Note: the PDK is modified. The flow below ran on ASAP7 with modified .lib files, in which the cells' delays, pin capacitances and power were randomly rescaled. The results are therefore not those of the original ASAP7. The other PDK files (.lef, .gds, wire RC) are unchanged.

--- src/rtl/aoc_types_pkg.sv ---
// Shared command/response types and widths for the network-size tracking pipeline.
// Storage depth and size limit default from NUM_CONNS / NUM_POINTS macros.
`ifndef NUM_CONNS
`define NUM_CONNS 8
`endif
`ifndef NUM_POINTS
`define NUM_POINTS 20
`endif

package aoc_types_pkg;

  localparam int NTWRK_ID_W = $clog2(`NUM_CONNS);
  localparam int SIZE_W     = $clog2(`NUM_POINTS + 1);
  localparam int PROD_W     = 3 * SIZE_W;

  typedef enum logic [2:0] {
    NTWRK_NEW    = 3'd0,
    NTWRK_WR_A   = 3'd1,
    NTWRK_WR_B   = 3'd2,
    NTWRK_MERGE  = 3'd3,
    NTWRK_IGNORE = 3'd4,
    NTWRK_LOOKUP = 3'd5,
    NTWRK_UPDATE = 3'd6
  } ntwrk_cmd_id_t;

  typedef struct packed {
    logic [NTWRK_ID_W-1:0] ntwrkb;
    logic [NTWRK_ID_W-1:0] ntwrka;
    ntwrk_cmd_id_t         cmd;
  } ntwrk_size_cmd_t;

  typedef struct packed {
    logic              is_final;
    logic [PROD_W-1:0] data;
  } ntwrk_size_rsp_t;

  typedef enum logic [2:0] {
    TRK_IDLE,
    TRK_MRG,
    TRK_SCAN,
    TRK_MUL,
    TRK_RSP
  } trk_state_t;

  // Returns {saturated, value}; value is clamped to lim when the sum exceeds it.
  function automatic logic [SIZE_W:0] sat_add(input logic [SIZE_W-1:0] x,
                                              input logic [SIZE_W-1:0] y,
                                              input logic [SIZE_W-1:0] lim);
    logic [SIZE_W:0] s;
    s = {1'b0, x} + {1'b0, y};
    if (s > {1'b0, lim}) begin
      return {1'b1, lim};
    end
    return {1'b0, s[SIZE_W-1:0]};
  endfunction

endpackage

--- src/rtl/ntwrk_top3.sv ---
// Running top-3 of a stream of sizes, kept sorted m0 >= m1 >= m2.
// One compare-and-shift insertion per cycle; clr zeroes all three (zero = empty slot).
module ntwrk_top3
  import aoc_types_pkg::*;
(
  input  logic              clk,
  input  logic              rst,
  input  logic              clr,
  input  logic              in_vld,
  input  logic [SIZE_W-1:0] in_size,
  output logic [SIZE_W-1:0] m0,
  output logic [SIZE_W-1:0] m1,
  output logic [SIZE_W-1:0] m2
);

  always_ff @(posedge clk) begin
    if (rst || clr) begin
      m0 <= '0;
      m1 <= '0;
      m2 <= '0;
    end else if (in_vld) begin
      // >= so that equal sizes each occupy their own slot
      if (in_size >= m0) begin
        m2 <= m1;
        m1 <= m0;
        m0 <= in_size;
      end else if (in_size >= m1) begin
        m2 <= m1;
        m1 <= in_size;
      end else if (in_size >= m2) begin
        m2 <= in_size;
      end
    end
  end

endmodule

--- src/rtl/ntwrk_size_tracker.sv ---
// Per-network size/valid store answering LOOKUP (1 cycle) and UPDATE (NUM_CONNS+2 cycles, top-3 product).
// cmd_ready only in IDLE; responses held in RSP until rsp_ready, errored commands dropped with sticky err.
module ntwrk_size_tracker
  import aoc_types_pkg::*;
#(
  parameter int NUM_CONNS  = `NUM_CONNS,
  parameter int NUM_POINTS = `NUM_POINTS
) (
  input  logic                               clk,
  input  logic                               rst,
  input  logic                               cmd_valid,
  output logic                               cmd_ready,
  input  logic [$bits(ntwrk_size_cmd_t)-1:0] cmd,
  output logic                               rsp_valid,
  input  logic                               rsp_ready,
  output logic                               rsp_final,
  output logic [PROD_W-1:0]                  rsp_data,
  output logic                               err
);

  localparam logic [SIZE_W-1:0] MAX_SIZE = SIZE_W'(NUM_POINTS);

  trk_state_t        state_q, state_d;
  ntwrk_size_cmd_t   c;
  logic              cmd_fire;
  logic              cmd_err;

  logic [SIZE_W-1:0] size_q [NUM_CONNS];
  logic [NUM_CONNS-1:0] valid_q;

  logic              a_in, a_live, b_live;
  logic [SIZE_W-1:0] size_a, size_b, lookup_size;
  logic [SIZE_W:0]   inc_a, inc_b, sum_ab;

  logic [NTWRK_ID_W-1:0] mrg_a, mrg_b, scan_idx;
  logic [SIZE_W-1:0]     mrg_sum;
  logic                  mrg_ok;
  logic                  scan_last;

  logic                  top_clr, top_vld;
  logic [SIZE_W-1:0]     top_size, m0, m1, m2;
  logic [PROD_W-1:0]     f0, f1, f2, prod;

  ntwrk_size_rsp_t       rsp_q;
  logic                  err_q;

  assign c        = ntwrk_size_cmd_t'(cmd);
  assign cmd_fire = cmd_valid && cmd_ready;

  // Operand decode against the current store.
  assign a_in        = int'(c.ntwrka) < NUM_CONNS;
  assign a_live      = a_in && valid_q[c.ntwrka];
  assign b_live      = (int'(c.ntwrkb) < NUM_CONNS) && valid_q[c.ntwrkb];
  assign size_a      = size_q[c.ntwrka];
  assign size_b      = size_q[c.ntwrkb];
  assign inc_a       = sat_add(size_a, SIZE_W'(1), MAX_SIZE);
  assign inc_b       = sat_add(size_b, SIZE_W'(1), MAX_SIZE);
  assign sum_ab      = sat_add(size_a, size_b, MAX_SIZE);
  assign lookup_size = a_live ? size_a : '0;

  always_comb begin
    cmd_err = 1'b0;
    case (c.cmd)
      NTWRK_NEW:    cmd_err = !a_in || a_live;
      NTWRK_WR_A:   cmd_err = !a_live || inc_a[SIZE_W];
      NTWRK_WR_B:   cmd_err = !b_live || inc_b[SIZE_W];
      NTWRK_MERGE:  cmd_err = (c.ntwrka == c.ntwrkb) || !a_live || !b_live || sum_ab[SIZE_W];
      NTWRK_IGNORE,
      NTWRK_LOOKUP,
      NTWRK_UPDATE: cmd_err = 1'b0;
      default:      cmd_err = 1'b1;
    endcase
  end

  // FSM: state register
  always_ff @(posedge clk) begin
    if (rst) begin
      state_q <= TRK_IDLE;
    end else begin
      state_q <= state_d;
    end
  end

  // FSM: next state
  always_comb begin
    state_d = state_q;
    case (state_q)
      TRK_IDLE: begin
        if (cmd_fire) begin
          case (c.cmd)
            NTWRK_MERGE:  state_d = TRK_MRG;
            NTWRK_LOOKUP: state_d = TRK_RSP;
            NTWRK_UPDATE: state_d = TRK_SCAN;
            default:      state_d = TRK_IDLE;
          endcase
        end
      end
      TRK_MRG:  state_d = TRK_IDLE;
      TRK_SCAN: state_d = scan_last ? TRK_MUL : TRK_SCAN;
      TRK_MUL:  state_d = TRK_RSP;
      TRK_RSP:  state_d = rsp_ready ? TRK_IDLE : TRK_RSP;
      default:  state_d = TRK_IDLE;
    endcase
  end

  // FSM: outputs
  always_comb begin
    cmd_ready = 1'b0;
    rsp_valid = 1'b0;
    case (state_q)
      TRK_IDLE: cmd_ready = !rst;
      TRK_RSP:  rsp_valid = 1'b1;
      default:  ;
    endcase
  end

  // Size/valid store. MERGE is committed in MRG from operands latched at accept;
  // nothing else can be accepted in between, so the latched sum is still current.
  always_ff @(posedge clk) begin
    if (rst) begin
      for (int i = 0; i < NUM_CONNS; i++) begin
        size_q[i] <= '0;
      end
      valid_q <= '0;
    end else if (state_q == TRK_MRG) begin
      if (mrg_ok) begin
        size_q[mrg_a]  <= mrg_sum;
        size_q[mrg_b]  <= '0;
        valid_q[mrg_b] <= 1'b0;
      end
    end else if (cmd_fire && !cmd_err) begin
      case (c.cmd)
        NTWRK_NEW: begin
          size_q[c.ntwrka]  <= SIZE_W'(2);
          valid_q[c.ntwrka] <= 1'b1;
        end
        NTWRK_WR_A: size_q[c.ntwrka] <= inc_a[SIZE_W-1:0];
        NTWRK_WR_B: size_q[c.ntwrkb] <= inc_b[SIZE_W-1:0];
        default:    ;
      endcase
    end
  end

  assign scan_last = int'(scan_idx) == NUM_CONNS - 1;

  always_ff @(posedge clk) begin
    if (rst) begin
      err_q    <= 1'b0;
      mrg_a    <= '0;
      mrg_b    <= '0;
      mrg_sum  <= '0;
      mrg_ok   <= 1'b0;
      scan_idx <= '0;
      rsp_q    <= '0;
    end else begin
      if (cmd_fire && cmd_err) begin
        err_q <= 1'b1;
      end
      if (cmd_fire) begin
        mrg_a   <= c.ntwrka;
        mrg_b   <= c.ntwrkb;
        mrg_sum <= sum_ab[SIZE_W-1:0];
        mrg_ok  <= !cmd_err;
      end
      if (cmd_fire && c.cmd == NTWRK_LOOKUP) begin
        rsp_q <= '{is_final: 1'b0, data: PROD_W'(lookup_size)};
      end
      if (cmd_fire && c.cmd == NTWRK_UPDATE) begin
        scan_idx <= '0;
      end else if (state_q == TRK_SCAN) begin
        scan_idx <= scan_idx + 1'b1;
      end
      if (state_q == TRK_MUL) begin
        rsp_q <= '{is_final: 1'b1, data: prod};
      end
    end
  end

  assign top_clr  = cmd_fire && c.cmd == NTWRK_UPDATE;
  assign top_vld  = (state_q == TRK_SCAN) && valid_q[scan_idx];
  assign top_size = size_q[scan_idx];

  ntwrk_top3 u_top3 (
    .clk     (clk),
    .rst     (rst),
    .clr     (top_clr),
    .in_vld  (top_vld),
    .in_size (top_size),
    .m0      (m0),
    .m1      (m1),
    .m2      (m2)
  );

  // Empty slots multiply as 1 so fewer than three networks still give a product.
  assign f0   = (m0 == '0) ? PROD_W'(1) : PROD_W'(m0);
  assign f1   = (m1 == '0) ? PROD_W'(1) : PROD_W'(m1);
  assign f2   = (m2 == '0) ? PROD_W'(1) : PROD_W'(m2);
  assign prod = f0 * f1 * f2;

  assign rsp_final = rsp_q.is_final;
  assign rsp_data  = rsp_q.data;
  assign err       = err_q;

endmodule

--- config.mk ---
export PLATFORM = asap7
export DESIGN_NAME = ntwrk_size_tracker
export DESIGN_NICKNAME = d
export VERILOG_FILES = /design/src/rtl/aoc_types_pkg.sv /design/src/rtl/ntwrk_top3.sv /design/src/rtl/ntwrk_size_tracker.sv
export SDC_FILE = /design/constraint.sdc
export NUM_CORES = 1
export LEC_CHECK = 0
export BUFFER_PORTS_ARGS = -buffer_cell BUFx4_ASAP7_75t_R
export CORE_ASPECT_RATIO = 0.75
export CORE_MARGIN = 1.2
export CORE_UTILIZATION = 50
export CORNER = TC
export CTS_BUF_LIST = BUFx2_ASAP7_75t_R
export CTS_CLUSTER_DIAMETER = 40
export DETAILED_ROUTE_END_ITERATION = 7
export GPL_TIMING_DRIVEN = 0
export PLACE_DENSITY = 0.69
export SLEW_MARGIN = 10
export SYNTH_ARGS = -nofsm -noshare
export SYNTH_HDL_FRONTEND = slang
export SYNTH_SLANG_ARGS = --single-unit
export TC_NLDM_LIB_FILES = /design/modified/asap7sc7p5t_AO_RVT_TT_nldm_211120.lib /design/modified/asap7sc7p5t_INVBUF_RVT_TT_nldm_220122.lib /design/modified/asap7sc7p5t_OA_RVT_TT_nldm_211120.lib /design/modified/asap7sc7p5t_SIMPLE_RVT_TT_nldm_211120.lib /design/modified/asap7sc7p5t_SEQ_RVT_TT_nldm_220123.lib
--- constraint.sdc ---
# times in ps, capacitances in fF
create_clock -name clk -period 1390 [get_ports clk]
set_input_delay 69.5 -clock clk [delete_from_list [all_inputs] [get_ports clk]]
set_output_delay 69.5 -clock clk [all_outputs]
set_load 0.5 [all_outputs]
--- asap7_excerpts/config.mk ---
# From asap7/config.mk (excerpt)
# The design's config.mk overrides what is set with ?=.
export DONT_USE_CELLS          = *x1p*_ASAP7* *xp*_ASAP7*
export DONT_USE_CELLS          += SDF* ICG*
export IO_PLACER_H             ?= M4
export IO_PLACER_V             ?= M5
export MIN_ROUTING_LAYER       ?= M2
export MIN_CLK_ROUTING_LAYER   ?= M4
export MAX_ROUTING_LAYER       ?= M7
--- asap7_excerpts/tech.lef ---
# From asap7/lef/asap7_tech_1x_201209.lef (excerpt)
LAYER M2
  TYPE ROUTING ;
  DIRECTION HORIZONTAL ;
  WIDTH 0.018 ;
  PITCH 0.045 0.036 ;
END M2
LAYER M3
  TYPE ROUTING ;
  DIRECTION VERTICAL ;
  PITCH 0.036 ;
  WIDTH 0.018 ;
END M3
LAYER M4
  TYPE ROUTING ;
  DIRECTION HORIZONTAL ;
  PITCH 0.048 ;
  WIDTH 0.024 ;
END M4
LAYER M5
  TYPE ROUTING ;
  DIRECTION VERTICAL ;
  PITCH 0.048 ;
  WIDTH 0.024 ;
END M5
LAYER M6
  TYPE ROUTING ;
  DIRECTION HORIZONTAL ;
  PITCH 0.064 ;
  WIDTH 0.032 ;
END M6
LAYER M7
  TYPE ROUTING ;
  DIRECTION VERTICAL ;
  PITCH 0.064 ;
  WIDTH 0.032 ;
  TYPE ROUTING ;
  DIRECTION VERTICAL ;
END M7
# From asap7/lef/asap7sc7p5t_28_R_1x_220121a.lef (excerpt)
SITE asap7sc7p5t
  CLASS CORE ;
  SIZE 0.054 BY 0.270 ;
END asap7sc7p5t
--- asap7_excerpts/setRC.tcl ---
# From asap7/setRC.tcl (excerpt)
# kohm/um and fF/um, for estimates until the routed wires are extracted.
set_layer_rc -layer M2 -resistance 4.62311E-02 -capacitance 1.84542E-01
set_layer_rc -layer M3 -resistance 3.63251E-02 -capacitance 1.53955E-01
set_layer_rc -layer M4 -resistance 2.03083E-02 -capacitance 1.89434E-01
set_layer_rc -layer M5 -resistance 1.93005E-02 -capacitance 1.71593E-01
set_layer_rc -layer M6 -resistance 1.18619E-02 -capacitance 1.76146E-01
set_layer_rc -layer M7 -resistance 1.25311E-02 -capacitance 1.47030E-01
set_wire_rc -signal -resistance 3.23151E-02 -capacitance 1.73323E-01
set_wire_rc -clock -resistance 5.13971E-02 -capacitance 1.44549E-01
--- asap7_excerpts/modified/cells.lib ---
/* Modified .lib (not the original ASAP7 values) */
/* Excerpt of the modified library that the flow read. Cells: for some kinds of gate, the type with
   the most total area after synthesis of run 1. It also covers part of the worst setup path after
   layout of run 1. Delay tables are given for some arcs of that path, cut to the rows and columns
   near its slews and loads. Of an arc's conditions, only those that set its delay on the path are
   kept. Further tables are examples, with their first few index points only. All files have the
   units and conditions of the first. Other cells, attributes and tables are omitted. */
/* /design/modified/asap7sc7p5t_AO_RVT_TT_nldm_211120.lib (modified) */
library (asap7sc7p5t_AO_RVT_TT_nldm_211120) {
  delay_model : table_lookup;
  capacitive_load_unit (1,ff);
  leakage_power_unit : "1pW";
  time_unit : "1ps";
  voltage_unit : "1V";
  nom_voltage : 0.7;
  lu_table_template (delay_template_7x7_x1) {
    variable_1 : input_net_transition;
    variable_2 : total_output_net_capacitance;
  }
  cell (AOI211x1_ASAP7_75t_R) {
    area : 0.17496;
    leakage_power () {
      value : 140.195;
    }
    pin (Y) {
      direction : output;
      function : "(!A1 * !B * !C) + (!A2 * !B * !C)";
      max_capacitance : 46.08;
    }
    pin (A1) {
      direction : input;
      capacitance : 1.11704;
      rise_capacitance : 1.10617;
      fall_capacitance : 1.11704;
    }
    pin (A2) {
      direction : input;
      capacitance : 1.23088;
      rise_capacitance : 1.20941;
      fall_capacitance : 1.23088;
    }
    pin (B) {
      direction : input;
      capacitance : 1.19771;
      rise_capacitance : 1.17907;
      fall_capacitance : 1.19771;
    }
    pin (C) {
      direction : input;
      capacitance : 1.3113;
      rise_capacitance : 1.3113;
      fall_capacitance : 1.31037;
    }
  }
  cell (AOI21x1_ASAP7_75t_R) {
    area : 0.11664;
    pin (Y) {
      direction : output;
      function : "(!A1 * !B) + (!A2 * !B)";
      max_capacitance : 23.04;
      timing () {
        related_pin : "A1";
        timing_sense : negative_unate;
        timing_type : combinational;
        cell_rise (delay_template_7x7_x1) {
          index_1 ("10, 20");
          index_2 ("0.36, 0.72, 1.44");
          values ( \
            "10.7116, 12.4331, 15.7924", \
            "12.8281, 14.9004, 18.6336" \
          );
        }
      }
    }
    pin (A1) {
      direction : input;
      capacitance : 1.51303;
      rise_capacitance : 1.49441;
      fall_capacitance : 1.51303;
    }
    pin (A2) {
      direction : input;
      capacitance : 1.31007;
      rise_capacitance : 1.31007;
      fall_capacitance : 1.30895;
    }
    pin (B) {
      direction : input;
      capacitance : 1.54274;
      rise_capacitance : 1.54274;
      fall_capacitance : 1.54006;
    }
  }
}
/* /design/modified/asap7sc7p5t_INVBUF_RVT_TT_nldm_220122.lib (modified) */
library (asap7sc7p5t_INVBUF_RVT_TT_nldm_211120) {
  lu_table_template (delay_template_7x7_x1) {
    variable_1 : input_net_transition;
    variable_2 : total_output_net_capacitance;
  }
  cell (BUFx2_ASAP7_75t_R) {
    area : 0.0729;
    leakage_power () {
      value : 285.13;
    }
    pin (Y) {
      direction : output;
      function : "A";
      max_capacitance : 92.16;
      timing () {
        related_pin : "A";
        timing_sense : positive_unate;
        timing_type : combinational;
        cell_rise (delay_template_7x7_x1) {
          index_1 ("5, 10");
          index_2 ("1.44, 2.88, 5.76");
          values ( \
            "12.1688, 14.5512, 18.8445", \
            "13.4461, 15.7785, 20.1504" \
          );
        }
      }
    }
    pin (A) {
      direction : input;
      capacitance : 0.560993;
      rise_capacitance : 0.560993;
      fall_capacitance : 0.560941;
    }
  }
  cell (INVx1_ASAP7_75t_R) {
    area : 0.04374;
    leakage_power () {
      value : 65.4833;
    }
    pin (Y) {
      direction : output;
      function : "!A";
      max_capacitance : 46.08;
      timing () {
        related_pin : "A";
        timing_sense : negative_unate;
        timing_type : combinational;
        cell_rise (delay_template_7x7_x1) {
          index_1 ("10, 20, 40, 80");
          index_2 ("0.72, 1.44, 2.88");
          values ( \
            "7.74243, 10.3382, 15.4085", \
            "10.3179, 13.5891, 18.8365", \
            "13.964, 18.4218, 25.1301", \
            "18.7646, 25.0297, 34.4792" \
          );
        }
      }
    }
    pin (A) {
      direction : input;
      capacitance : 0.793508;
      rise_capacitance : 0.793508;
      fall_capacitance : 0.793148;
    }
  }
}
/* /design/modified/asap7sc7p5t_OA_RVT_TT_nldm_211120.lib (modified) */
library (asap7sc7p5t_OA_RVT_TT_nldm_211120) {
  lu_table_template (delay_template_7x7_x1) {
    variable_1 : input_net_transition;
    variable_2 : total_output_net_capacitance;
  }
  power_lut_template (power_template_7x7_x1) {
    variable_1 : input_transition_time;
    variable_2 : total_output_net_capacitance;
  }
  cell (OA211x2_ASAP7_75t_R) {
    area : 0.11664;
    leakage_power () {
      value : 247.176;
    }
    pin (Y) {
      direction : output;
      function : "(A1 * B * C) + (A2 * B * C)";
      max_capacitance : 92.16;
      internal_power () {
        related_pin : "C";
        when : "(!A1 * A2 * B)";
        rise_power (power_template_7x7_x1) {
          index_1 ("5, 10");
          index_2 ("1.44, 2.88");
          values ( \
            "0.197047, 0.20352", \
            "0.194983, 0.201601" \
          );
        }
      }
    }
    pin (A1) {
      direction : input;
      capacitance : 0.541782;
      rise_capacitance : 0.536267;
      fall_capacitance : 0.541782;
    }
    pin (A2) {
      direction : input;
      capacitance : 0.573768;
      rise_capacitance : 0.573483;
      fall_capacitance : 0.573768;
    }
    pin (B) {
      direction : input;
      capacitance : 0.437131;
      rise_capacitance : 0.437131;
      fall_capacitance : 0.430179;
    }
    pin (C) {
      direction : input;
      capacitance : 0.448944;
      rise_capacitance : 0.448944;
      fall_capacitance : 0.4394;
    }
  }
  cell (OA22x2_ASAP7_75t_R) {
    area : 0.1458;
    pin (Y) {
      direction : output;
      function : "(A1 * B1) + (A1 * B2) + (A2 * B1) + (A2 * B2)";
      max_capacitance : 92.16;
      timing () {
        related_pin : "B2";
        timing_sense : positive_unate;
        timing_type : combinational;
        when : "(A1 * !A2 * !B1)";
        cell_fall (delay_template_7x7_x1) {
          index_1 ("20, 40");
          index_2 ("5.76, 11.52");
          values ( \
            "43.1879, 54.2208", \
            "50.0292, 61.0827" \
          );
        }
      }
    }
    pin (A1) {
      direction : input;
      capacitance : 0.607431;
      rise_capacitance : 0.60004;
      fall_capacitance : 0.607431;
    }
    pin (A2) {
      direction : input;
      capacitance : 0.650308;
      rise_capacitance : 0.650308;
      fall_capacitance : 0.649657;
    }
    pin (B1) {
      direction : input;
      capacitance : 0.555169;
      rise_capacitance : 0.55508;
      fall_capacitance : 0.555169;
    }
    pin (B2) {
      direction : input;
      capacitance : 0.615671;
      rise_capacitance : 0.615671;
      fall_capacitance : 0.608126;
    }
  }
}
/* /design/modified/asap7sc7p5t_SIMPLE_RVT_TT_nldm_211120.lib (modified) */
library (asap7sc7p5t_SIMPLE_RVT_TT_nldm_211120) {
  lu_table_template (delay_template_7x7_x1) {
    variable_1 : input_net_transition;
    variable_2 : total_output_net_capacitance;
  }
  power_lut_template (power_template_7x7_x1) {
    variable_1 : input_transition_time;
    variable_2 : total_output_net_capacitance;
  }
  cell (AND3x1_ASAP7_75t_R) {
    area : 0.08748;
    leakage_power () {
      value : 113.859;
    }
    pin (Y) {
      direction : output;
      function : "(A * B * C)";
      max_capacitance : 46.08;
    }
    pin (A) {
      direction : input;
      capacitance : 0.837452;
      rise_capacitance : 0.836525;
      fall_capacitance : 0.837452;
    }
    pin (B) {
      direction : input;
      capacitance : 0.785281;
      rise_capacitance : 0.785281;
      fall_capacitance : 0.768363;
    }
    pin (C) {
      direction : input;
      capacitance : 0.784252;
      rise_capacitance : 0.784252;
      fall_capacitance : 0.765773;
    }
  }
  cell (AND4x2_ASAP7_75t_R) {
    area : 0.11664;
    pin (Y) {
      direction : output;
      function : "(A * B * C * D)";
      max_capacitance : 92.16;
      timing () {
        related_pin : "B";
        timing_sense : positive_unate;
        timing_type : combinational;
        cell_rise (delay_template_7x7_x1) {
          index_1 ("20, 40, 80");
          index_2 ("1.44, 2.88, 5.76, 11.52");
          values ( \
            "35.3067, 39.7624, 46.9759, 59.2311", \
            "39.7978, 44.242, 51.3939, 63.6396", \
            "46.8813, 51.4213, 58.7955, 71.2061" \
          );
        }
      }
    }
    pin (A) {
      direction : input;
      capacitance : 0.843625;
      rise_capacitance : 0.84225;
      fall_capacitance : 0.843625;
    }
    pin (B) {
      direction : input;
      capacitance : 0.78264;
      rise_capacitance : 0.78264;
      fall_capacitance : 0.767115;
    }
    pin (C) {
      direction : input;
      capacitance : 0.77913;
      rise_capacitance : 0.77913;
      fall_capacitance : 0.761736;
    }
    pin (D) {
      direction : input;
      capacitance : 0.803459;
      rise_capacitance : 0.803459;
      fall_capacitance : 0.785442;
    }
  }
  cell (FAx1_ASAP7_75t_R) {
    area : 0.20412;
    leakage_power () {
      value : 428.622;
    }
    pin (CON) {
      direction : output;
      function : "(!A * !B) + (!A * !CI) + (!B * !CI)";
      max_capacitance : 46.08;
      timing () {
        related_pin : "B";
        timing_sense : negative_unate;
        timing_type : combinational;
        when : "(!A * CI)";
        cell_rise (delay_template_7x7_x1) {
          index_1 ("10, 20, 40");
          index_2 ("2.88, 5.76, 11.52");
          values ( \
            "27.1067, 42.6161, 73.4291", \
            "29.3151, 44.9029, 75.8448", \
            "33.6844, 49.3088, 80.031" \
          );
        }
      }
    }
    pin (SN) {
      direction : output;
      function : "(A * B * !CI) + (A * !B * CI) + (!A * B * CI) + (!A * !B * !CI)";
      max_capacitance : 46.08;
    }
    pin (A) {
      direction : input;
      capacitance : 1.99139;
      rise_capacitance : 1.98739;
      fall_capacitance : 1.99139;
    }
    pin (B) {
      direction : input;
      capacitance : 2.17641;
      rise_capacitance : 2.17549;
      fall_capacitance : 2.17641;
    }
    pin (CI) {
      direction : input;
      capacitance : 1.62896;
      rise_capacitance : 1.62661;
      fall_capacitance : 1.62896;
    }
  }
  cell (NAND2x1_ASAP7_75t_R) {
    area : 0.08748;
    leakage_power () {
      value : 106.746;
    }
    pin (Y) {
      direction : output;
      function : "(!A) + (!B)";
      max_capacitance : 46.08;
      timing () {
        related_pin : "A";
        timing_sense : negative_unate;
        timing_type : combinational;
        cell_rise (delay_template_7x7_x1) {
          index_1 ("5, 10, 20");
          index_2 ("0.72, 1.44, 2.88");
          values ( \
            "8.92431, 11.4735, 16.4456", \
            "10.3995, 13.0324, 17.9879", \
            "13.5456, 16.1289, 21.1458" \
          );
        }
      }
      internal_power () {
        related_pin : "B";
        rise_power (power_template_7x7_x1) {
          index_1 ("5, 10");
          index_2 ("0.72, 1.44");
          values ( \
            "0.207468, 0.215721", \
            "0.199306, 0.205772" \
          );
        }
      }
    }
    pin (A) {
      direction : input;
      capacitance : 1.00999;
      rise_capacitance : 1.00999;
      fall_capacitance : 0.97305;
    }
    pin (B) {
      direction : input;
      capacitance : 1.01014;
      rise_capacitance : 1.00862;
      fall_capacitance : 1.01014;
    }
  }
  cell (NOR2x1_ASAP7_75t_R) {
    area : 0.08748;
    leakage_power () {
      value : 99.296;
    }
    pin (Y) {
      direction : output;
      function : "(!A * !B)";
      max_capacitance : 46.08;
      timing () {
        related_pin : "A";
        timing_sense : negative_unate;
        timing_type : combinational;
        cell_rise (delay_template_7x7_x1) {
          index_1 ("5, 10");
          index_2 ("0.72, 1.44");
          values ( \
            "7.12204, 9.27502", \
            "8.27587, 10.4459" \
          );
        }
      }
    }
    pin (A) {
      direction : input;
      capacitance : 1.43194;
      rise_capacitance : 1.37815;
      fall_capacitance : 1.43194;
    }
    pin (B) {
      direction : input;
      capacitance : 1.45457;
      rise_capacitance : 1.45457;
      fall_capacitance : 1.45104;
    }
  }
  cell (OR2x2_ASAP7_75t_R) {
    area : 0.08748;
    pin (Y) {
      direction : output;
      function : "(A) + (B)";
      max_capacitance : 92.16;
      timing () {
        related_pin : "B";
        timing_sense : positive_unate;
        timing_type : combinational;
        cell_rise (delay_template_7x7_x1) {
          index_1 ("10, 20, 40");
          index_2 ("2.88, 5.76");
          values ( \
            "15.2055, 19.2179", \
            "17.3566, 21.3577", \
            "21.0833, 25.1254" \
          );
        }
      }
    }
    pin (A) {
      direction : input;
      capacitance : 0.613128;
      rise_capacitance : 0.599504;
      fall_capacitance : 0.613128;
    }
    pin (B) {
      direction : input;
      capacitance : 0.630124;
      rise_capacitance : 0.630124;
      fall_capacitance : 0.628666;
    }
  }
  cell (OR3x1_ASAP7_75t_R) {
    area : 0.08748;
    leakage_power () {
      value : 146.204;
    }
    pin (Y) {
      direction : output;
      function : "(A) + (B) + (C)";
      max_capacitance : 46.08;
    }
    pin (A) {
      direction : input;
      capacitance : 0.715726;
      rise_capacitance : 0.715726;
      fall_capacitance : 0.713189;
    }
    pin (B) {
      direction : input;
      capacitance : 0.669205;
      rise_capacitance : 0.655509;
      fall_capacitance : 0.669205;
    }
    pin (C) {
      direction : input;
      capacitance : 0.669551;
      rise_capacitance : 0.654577;
      fall_capacitance : 0.669551;
    }
  }
  cell (XNOR2x2_ASAP7_75t_R) {
    area : 0.16038;
    leakage_power () {
      value : 288.575;
    }
    pin (Y) {
      direction : output;
      function : "(A * B) + (!A * !B)";
      max_capacitance : 92.16;
      timing () {
        related_pin : "A";
        timing_sense : positive_unate;
        timing_type : combinational;
        when : "B";
        cell_rise (delay_template_7x7_x1) {
          index_1 ("5, 10");
          index_2 ("1.44, 2.88");
          values ( \
            "13.8533, 16.1913", \
            "14.5838, 16.9214" \
          );
        }
      }
    }
    pin (A) {
      direction : input;
      capacitance : 1.42008;
      rise_capacitance : 1.41385;
      fall_capacitance : 1.42008;
    }
    pin (B) {
      direction : input;
      capacitance : 1.37291;
      rise_capacitance : 1.37291;
      fall_capacitance : 1.22022;
    }
  }
}
/* /design/modified/asap7sc7p5t_SEQ_RVT_TT_nldm_220123.lib (modified) */
library (asap7sc7p5t_SEQ_RVT_TT_nldm_220123) {
  lu_table_template (delay_template_7x7) {
    variable_1 : input_net_transition;
    variable_2 : total_output_net_capacitance;
  }
  power_lut_template (passive_power_template_7x1) {
    variable_1 : input_transition_time;
  }
  cell (DFFHQNx1_ASAP7_75t_R) {
    area : 0.2916;
    leakage_power () {
      value : 480.15;
    }
    pin (QN) {
      direction : output;
      function : "IQN";
      max_capacitance : 46.08;
      timing () {
        related_pin : "CLK";
        timing_sense : non_unate;
        timing_type : rising_edge;
        cell_rise (delay_template_7x7) {
          index_1 ("20, 40, 80");
          index_2 ("2.88, 5.76");
          values ( \
            "56.2773, 67.8543", \
            "60.9829, 72.5562", \
            "67.4495, 79.0266" \
          );
        }
      }
    }
    pin (CLK) {
      direction : input;
      capacitance : 0.569683;
      rise_capacitance : 0.56936;
      fall_capacitance : 0.569683;
      internal_power () {
        when : "(!D * !QN)";
        fall_power (passive_power_template_7x1) {
          index_1 ("5, 10, 20");
          values ( \
            "0.877971, 0.87272, 0.863694" \
          );
        }
      }
    }
    pin (D) {
      direction : input;
      capacitance : 0.670586;
      rise_capacitance : 0.670586;
      fall_capacitance : 0.666847;
    }
    ff (IQN,IQNN) {
      clocked_on : "CLK";
      next_state : "!D";
    }
  }
}
(results with the modified .lib)
# Cells and area after synthesis of run 1, for the excerpt's cell types
[synth_cells_by_type] cell_type="DFFHQNx1" count=101 total_area_um2=29.452
[synth_cells_by_type] cell_type="OA211x2" count=75 total_area_um2=8.748
[synth_cells_by_type] cell_type="NAND2x1" count=97 total_area_um2=8.486
[synth_cells_by_type] cell_type="FAx1" count=40 total_area_um2=8.165
[synth_cells_by_type] cell_type="AOI211x1" count=42 total_area_um2=7.348
[synth_cells_by_type] cell_type="NOR2x1" count=82 total_area_um2=7.173
[synth_cells_by_type] cell_type="INVx1" count=151 total_area_um2=6.605
[synth_cells_by_type] cell_type="OR3x1" count=72 total_area_um2=6.299
[synth_cells_by_type] cell_type="AND3x1" count=67 total_area_um2=5.861
[synth_cells_by_type] cell_type="XNOR2x2" count=34 total_area_um2=5.453
[synth_cells_by_type] cell_type="BUFx2" count=71 total_area_um2=5.176
[synth_cells_by_type] cell_type="OR2x2" count=32 total_area_um2=2.799
[synth_cells_by_type] cell_type="AOI21x1" count=11 total_area_um2=1.283
[synth_cells_by_type] cell_type="OA22x2" count=7 total_area_um2=1.021
[synth_cells_by_type] cell_type="AND4x2" count=2 total_area_um2=0.233
[synth_cells_by_type] cell_type="types not in the excerpt (33)" count=354 total_area_um2=39.789
[synth_cells_by_type] cell_type="all cells" count=1238 total_area_um2=143.890

# Worst setup path after layout of run 1, arc by arc
# Loads are pin plus wire capacitance. Wire resistance can move a delay away from a plain table lookup.
[layout_path_start] kind="register to register" launch_clk_at_ps=55.0
[layout_path_arcs] cell_type="DFFHQNx1" arc="CLK to QN" edges="rise to rise" wire_delay_in_ps=0.0 input_slew_ps=44.3 output_load_fF=4.40 cell_delay_ps=67.6
[layout_path_arcs] cell_type="AND4x2" arc="B to Y" edges="rise to rise" wire_delay_in_ps=0.3 input_slew_ps=44.8 output_load_fF=4.51 cell_delay_ps=48.7
[layout_path_arcs] cell_type="OR2x2" arc="B to Y" edges="rise to rise" wire_delay_in_ps=0.9 input_slew_ps=30.5 output_load_fF=4.89 cell_delay_ps=21.9
[layout_path_arcs] cell_type="AND2x2" arc="B to Y" edges="rise to rise" wire_delay_in_ps=0.2 input_slew_ps=18.0 output_load_fF=2.34 cell_delay_ps=24.1
[layout_path_arcs] cell_type="FAx1" arc="B to SN" edges="rise to fall" wire_delay_in_ps=0.2 input_slew_ps=14.9 output_load_fF=0.87 cell_delay_ps=29.2
[layout_path_arcs] cell_type="INVx1" arc="A to Y" edges="fall to rise" wire_delay_in_ps=0.0 input_slew_ps=21.2 output_load_fF=2.34 cell_delay_ps=17.1
[layout_path_arcs] cell_type="FAx1" arc="B to SN" edges="rise to rise" wire_delay_in_ps=0.2 input_slew_ps=22.8 output_load_fF=1.14 cell_delay_ps=31.8
[layout_path_arcs] cell_type="INVx1" arc="A to Y" edges="rise to fall" wire_delay_in_ps=0.1 input_slew_ps=31.6 output_load_fF=2.32 cell_delay_ps=17.4
[layout_path_arcs] cell_type="FAx1" arc="B to CON" edges="fall to rise" wire_delay_in_ps=0.2 input_slew_ps=20.7 output_load_fF=5.06 cell_delay_ps=41.0
[layout_path_arcs] cell_type="FAx1" arc="CON to SN" edges="rise to fall" wire_delay_in_ps=0.0 input_slew_ps=73.9 output_load_fF=3.19 cell_delay_ps=28.3
[layout_path_arcs] cell_type="INVx1" arc="A to Y" edges="fall to rise" wire_delay_in_ps=0.3 input_slew_ps=66.8 output_load_fF=2.35 cell_delay_ps=28.1
[layout_path_arcs] cell_type="FAx1" arc="B to CON" edges="rise to fall" wire_delay_in_ps=0.2 input_slew_ps=33.5 output_load_fF=3.59 cell_delay_ps=28.6
[layout_path_arcs] cell_type="[... 8 more ...]"
[layout_path_arcs] cell_type="INVx1" arc="A to Y" edges="rise to fall" wire_delay_in_ps=0.1 input_slew_ps=28.5 output_load_fF=2.20 cell_delay_ps=16.2
[layout_path_arcs] cell_type="FAx1" arc="B to CON" edges="fall to rise" wire_delay_in_ps=0.1 input_slew_ps=19.3 output_load_fF=5.00 cell_delay_ps=40.6
[layout_path_arcs] cell_type="FAx1" arc="CON to SN" edges="rise to fall" wire_delay_in_ps=0.0 input_slew_ps=72.9 output_load_fF=1.97 cell_delay_ps=22.7
[layout_path_arcs] cell_type="INVx1" arc="A to Y" edges="fall to rise" wire_delay_in_ps=0.1 input_slew_ps=43.3 output_load_fF=2.31 cell_delay_ps=23.1
[layout_path_arcs] cell_type="FAx1" arc="B to CON" edges="rise to fall" wire_delay_in_ps=0.2 input_slew_ps=27.6 output_load_fF=2.27 cell_delay_ps=22.1
[layout_path_arcs] cell_type="OA22x2" arc="B2 to Y" edges="fall to fall" wire_delay_in_ps=0.1 input_slew_ps=29.1 output_load_fF=6.42 cell_delay_ps=47.2
[layout_path_arcs] cell_type="OR3x1" arc="B to Y" edges="fall to fall" wire_delay_in_ps=0.9 input_slew_ps=31.9 output_load_fF=1.72 cell_delay_ps=25.2
[layout_path_arcs] cell_type="AO221x1" arc="C to Y" edges="fall to fall" wire_delay_in_ps=0.2 input_slew_ps=12.8 output_load_fF=0.87 cell_delay_ps=36.1
[layout_path_arcs] cell_type="AND4x1" arc="A to Y" edges="fall to fall" wire_delay_in_ps=0.0 input_slew_ps=15.1 output_load_fF=1.25 cell_delay_ps=18.3
[layout_path_arcs] cell_type="AND5x1" arc="A to Y" edges="fall to fall" wire_delay_in_ps=0.1 input_slew_ps=11.4 output_load_fF=1.14 cell_delay_ps=21.1
[layout_path_arcs] cell_type="AO21x1" arc="A1 to Y" edges="fall to fall" wire_delay_in_ps=0.1 input_slew_ps=11.3 output_load_fF=1.81 cell_delay_ps=29.2
[layout_path_arcs] cell_type="AOI21x1" arc="A1 to Y" edges="fall to rise" wire_delay_in_ps=0.3 input_slew_ps=19.7 output_load_fF=0.75 cell_delay_ps=15.0
[layout_capture] arrival_ps=975.5 required_ps=1433.7 setup_slack_ps=458.2

(results with the modified .lib)
==> results.cfg, run 1 <==
[route]
drt-total-wl_um = 3478
m2_length_um = 1505
drtPass1Iterations = 4
drtIter0Drc = 273
wl_m4_um = 520
detail-route-antenna-nets = 0
post_drt_via_cell_ratio = 8.278
routedWlPerCell_um = 2.509
via_count = 11470
wl_m3_um = 1419
drc = 0

[outcome]
status = complete, no violations

[clock_network]
cts_setup_buffers = 0
clk_pin_slew_ps = 47
ctsHoldBuffers = 0
cts_buffers = 9
htree_num_levels = 3
cts_sinks = 101
cts_max_path_buffers = 2
cts_root_buf = BUFx2
clock_latency_ps = 58
cts_resized = 0
cts_tree = done

[timing]
final-hold-violation-count = 0
timing.fmax_mhz = 1073
fin_tns_setup_ps = 0
worst_clock_skew_ps = 7.529
fin_hold_ws_ps = 48.57
fin_crit_sh_pct = 67.04
min_period_ps = 931.8
setup_viol = 0
slew_headroom_pct = 63.89
tightest_slew_ps = 115.5
rsz0062_at_grt = no
final_max_slew_viol_count = 0

[finish]
antennaDiodeCount = 0
final_cell_count_no_fill = 1386
layout-area-overhead-vs-synth_pct = 5.513
layout_commonest_cell = INVx1
num-nets-final = 1328
drive_gt1_share_pct = 36.56
final_cell_mix = 152 x INVx1, 101 x DFFHQNx1, 97 x NAND2x1

[job]
cap_viol_max_count = 0

[place]
hpwl_um = 2728
gp_congestion = 0.6086
numPortBuffers = 26
dp.cells = 1370

[global_route]
grt_pass1_vias = 9603
grt_usage_pct = 11.08
gr-usage-m2_pct = 30.56
grt_overflow = 0
grt_busiest_layer = M2
grt_util_m4_pct = 4.147
grt_max_degree = 20
grt_pass1_wl_um = 5265
m3_usage_pct = 18.39

[yosys]
synth_cell_type_count = 48
synth-seq-cells = 101
yosysWarnings = 1
synth_top_area_cell = DFFHQNx1
synth_top_area_share_pct = 20.47
synth_area_um2 = 143.9
avgSynthCellArea_um2 = 0.1162
synthTopCellsByArea = DFFHQNx1 20%, OA211x2 6.1%, NAND2x1 5.9%
synthCells = 1238
synthFlopType = DFFHQNx1
async_reset_ff_share_pct = 0
synth_fp_nets = 1291
yosysSeqAreaShare_pct = 20.47

[setup_path]
worst_setup_path_start_kind = flip-flop
cp_common_cell = FAx1
critPathCaptureType = flip-flop
rrSetupSlack_ps = 458
arrival_ps = 976
reg2reg_to = rsp_data[14]
timing.rr.start = u_top3.m0[2]
path_max_fanout = 7
crit_type = flip-flop to flip-flop
worstPathRequired_ps = 1434
cp_slowest_cell = FAx1
max_stage_delay_ps = 69
rr_worst_depth = 28

[die]
coreArea_um2 = 279.0
initial_core_util_pct = 51.58
pin_count = 32
rows = 53
dieArea_um2 = 375.8
die_y_um = 17.09
die_w_um = 21.99

[min_path]
hold_path_class = input port to flip-flop
worstHoldStart = cmd[4]
holdPathStages = 3
min_to = mrg_a[1]

[power_and_ir_drop]
cellLeakagePower_nw = 249.3
peakVddDrop_mv = 0.7169
powerDensity_mw_per_mm2 = 1559
-- worst max-delay path by stage --
stage                            start            to  slack (ps)  cells past startpoint
after floorplan           u_top3.m0[2]  rsp_data[14]         532                     28
after global placement    u_top3.m0[2]  rsp_data[14]         477                     28
after detailed placement  u_top3.m0[2]  rsp_data[14]         467                     28
after CTS                 u_top3.m0[2]  rsp_data[14]         458                     28
after global routing      u_top3.m0[2]  rsp_data[14]         422                     28
final                     u_top3.m0[2]  rsp_data[14]         458                     28
-- power breakdown --
part / internal (mW) / switching (mW) / total, mW / leakage (nW)
Combinational: 0.0194 / 0.0266 / 0.0463 / 201
Sequential: 0.134 / 0.00145 / 0.135 / 46.3
Clock: 0.0160 / 0.0394 / 0.0554 / 2.37
Total: 0.169 / 0.0675 / 0.237 / 249
-- cells by family after synthesis --
kind of cell	share of synthesized area (%)
AO/OA/AOI/OAI	29.40
XOR/XNOR	5.350
adder cells (fa/ha/maj)	7.133
buffers and inverters	9.869
flip-flops	20.47
AND/OR/NAND/NOR	27.78
-- per-stage QoR --
stage	cell area, µm²	util, %	total power, mW	setup slack, ps
floorplan	143.9	-	0.1796	531.6
global placement	149.6	53.64	0.1867	477.3
detailed placement	149.6	53.64	0.1867	466.5
CTS	151.8	54.42	0.2368	458.2
global route	151.8	54.42	0.2410	422.0
finish	151.8	54.42	0.2366	458.2
-- final cells by class --
| type | count | area [µm²] |
|---|---|---|
| Fill cell | 1512 | 127.1 |
| Multi-Input combinational cell | 892 | 100.2 |
| Sequential cell | 101 | 29.45 |
| Buffer | 93 | 7.538 |
| Inverter | 152 | 6.663 |
| Tap cell | 106 | 3.091 |
| Timing Repair Buffer | 26 | 2.654 |
| Clock inverter | 7 | 1.531 |
| Clock buffer | 9 | 0.6561 |
-- flip-flops by register name, indices dropped and copies added, names as in the netlist, 3 cells and up, named ones only --
register / flops
mrg_a: 3
mrg_b: 3
mrg_sum: 5
rsp_data: 15
scan_idx: 3
size_q: 40
state_q: 3
u_top3.m0: 5
u_top3.m1: 5
u_top3.m2: 5
valid_q: 8
-- synthesized netlist by cell type, types with 14 or more instances --
cell,n
OR2x2,32
OA21x2,81
OR4x1,16
BUFx2,71
AO21x1,51
XOR2x2,14
XNOR2x2,34
NOR2x1,82
NAND2x1,97
AOI211x1,42
OA211x2,75
AND2x2,53
INVx1,151
FAx1,40
OR3x1,72
DFFHQNx1,101
MAJx2,16
AND3x1,67
OAI21x1,21
-- critical path: cells and delay by family (launching register included) --
family,cells,cell delay [ps]
and+or+nand+nor,8,193
AOI/OAI and AO/OA,5,158
buffers and inverters,5,102
xor gates and xnor gates,1,29
DFF,1,68
adders and majority gates,9,363
-- layer usage --
metal | share of wire (%) | vias up
M7 | 0 | -
M6 | 0.058 | 0
M2 | 43 | 6318
M4 | 15 | 35
M1 | - | 4256
M5 | 0.83 | 2
M3 | 41 | 862
Note: power is estimated with default switching activity, not from simulation.
==> inputs of run 2 (changes only) <==
==> constraint.sdc (replaced) <==
# times in ps, capacitances in fF
create_clock -name clk -period 867 [get_ports clk]
set_input_delay 43.35 -clock clk [delete_from_list [all_inputs] [get_ports clk]]
set_output_delay 43.35 -clock clk [all_outputs]
set_load 0.5 [all_outputs]
(results with the modified .lib)
==> run 2 against run 1 <==
- non-clock buffer count grew 19
- clock skew grew 0.30 ps
- register-to-register slack lost 430 ps
- wire length grew 0.37%
- combinational power grew 60%
- core utilization grew 0.63 points
- clock-buffer cell count is the same
- sequential share of layout area shrank 0.22 points
- hold slack lost 26 ps
- highest routed layer unchanged
==> results.cfg, run 2 (synthesized netlist as in run 1, its figures left out) <==
[power_and_ir_drop]
cellLeakagePower_nw = 258.2
peakVddDrop_mv = 1.149
powerDensity_mw_per_mm2 = 2469

[place]
numPortBuffers = 26
dpl_cell_area_um2 = 149.6
hpwl_um = 2728
gp_congestion = 0.6086

[clock_network]
cts_sinks = 101
cts_buffers = 9
cts_root_buf = BUFx2
cts_tree = done
clock_latency_ps = 58
htree_num_levels = 3
ctsHoldBuffers = 0
cts_max_path_buffers = 2
clk_pin_slew_ps = 46

[route]
detail-route-antenna-nets = 0
drtPass1Iterations = 4
drtIter0Drc = 305
post_drt_via_cell_ratio = 8.172
via_count = 11480
drc = 0
routedWlPerCell_um = 2.485
drt-total-wl_um = 3491

[die]
dieArea_um2 = 375.8
pin_count = 32
coreArea_um2 = 279.0
initial_core_util_pct = 51.58
die_w_um = 21.99
rows = 53
die_y_um = 17.09

[finish]
antennaDiodeCount = 0
final_cell_mix = 151 x INVx1, 101 x DFFHQNx1, 97 x NAND2x1
multi_input_area_um2 = 100.2
layout_commonest_cell = INVx1
regMostFlops = size_q
largest_reg_flops = 40
layout-area-overhead-vs-synth_pct = 6.728
final_cell_area_um2 = 153.6
num-nets-final = 1347
drive_gt1_share_pct = 37.57
fill_cells = 1516
regArea_um2 = 29.45

[outcome]
status = complete, no violations

[setup_path]
crit_type = flip-flop to flip-flop
crit_buf_inv = 7
max_stage_delay_ps = 54
cp_slowest_cell = DFFHQNx1
cp_common_cell = FAx1
worst_setup_path_start_kind = flip-flop
critPathCaptureType = flip-flop
worstPathRequired_ps = 911
crit_family = adder cells
arrival_ps = 881
path_max_fanout = 9

[timing]
final_max_slew_viol_count = 0
min_period_ps = 837.4
fin_hold_ws_ps = 22.51
slew_headroom_pct = 62.91
fin_tns_setup_ps = 0
timing.fmax_mhz = 1194
setup_viol = 0
tightest_slew_ps = 118.7
final-hold-violation-count = 0
worst_clock_skew_ps = 7.828
fin_crit_sh_pct = 96.58

[global_route]
grt_pass1_vias = 9669
grt_usage_pct = 11.12
grt_pass1_wl_um = 5286
grt_max_degree = 20
grt_overflow = 0

[job]
cap_viol_max_count = 0

[min_path]
hold_path_class = input port to flip-flop
[run 2: cell count changes in the layout (fill, tap and decap cells not counted)]
| cell | delta |
|---|---|
| BUFx2 | -1 |
| BUFx3 | +19 |
| BUFx6f | +1 |
| INVx2 | +1 |
| INVx1 | -1 |
[run 2: what timing repair did]
item | CTS | global route
resized for setup | 0 | 2
endpoints found under the setup margin | 2 | 1
pin swaps | 10 | 10
setup buffers | 12 | 7
[run 2: final cells by class]
cell class,instances,area share [%]
plain buffers,93,4.918
clock buffers,9,0.4272
clock inverters,7,0.9969
inverters,152,4.348
multi-input cells,892,65.27
flip-flops and latches,101,19.18
well taps,106,2.013
repair buffers,45,2.848
[run 2: final timing paths]
check                    start            to  slack [ps]  cells past startpoint
setup / recovery  u_top3.m0[1]  rsp_data[14]          30                     30
hold / removal          cmd[4]      mrg_a[1]          23                      3
setup reg to reg  u_top3.m0[1]  rsp_data[14]          30                     30
hold reg to reg       mrg_a[2]      mrg_a[2]          53                      2
[run 2: report_power, final]
part           internal [mW]  total, mW  leakage [nW]  switching (mW)
clock                 0.0256     0.0887          2.37          0.0631
combinational         0.0311     0.0741           209          0.0427
sequential             0.214      0.216          46.3         0.00232
[run 2: worst min-delay path, stage by stage]
cell     delay, ps
BUFx4           18
INVx2           21
OAI21x1         15
[run 2: metal layers]
layer	track usage [%]	up-vias	wire length (µm)
M1	-	4292	-
M2	30.58	6316	1510
M3	18.51	845	1431
M4	4.178	26	516
M5	1.229	2	30
M6	0	0	2
M7	0	-	0
[run 2: stage by stage]
stage                     power (mW)  utilization [%]  instances  worst slack [ps]
after floorplan               0.2879                -       1238             8.610
after global placement        0.2992            53.64       1370            -45.73
after detailed placement      0.2992            53.64       1370            -56.49
after CTS                     0.3795            54.82       1398            0.8263
after global routing          0.3862            55.05       1405            -1.555
final                         0.3792            55.05       1405             29.61
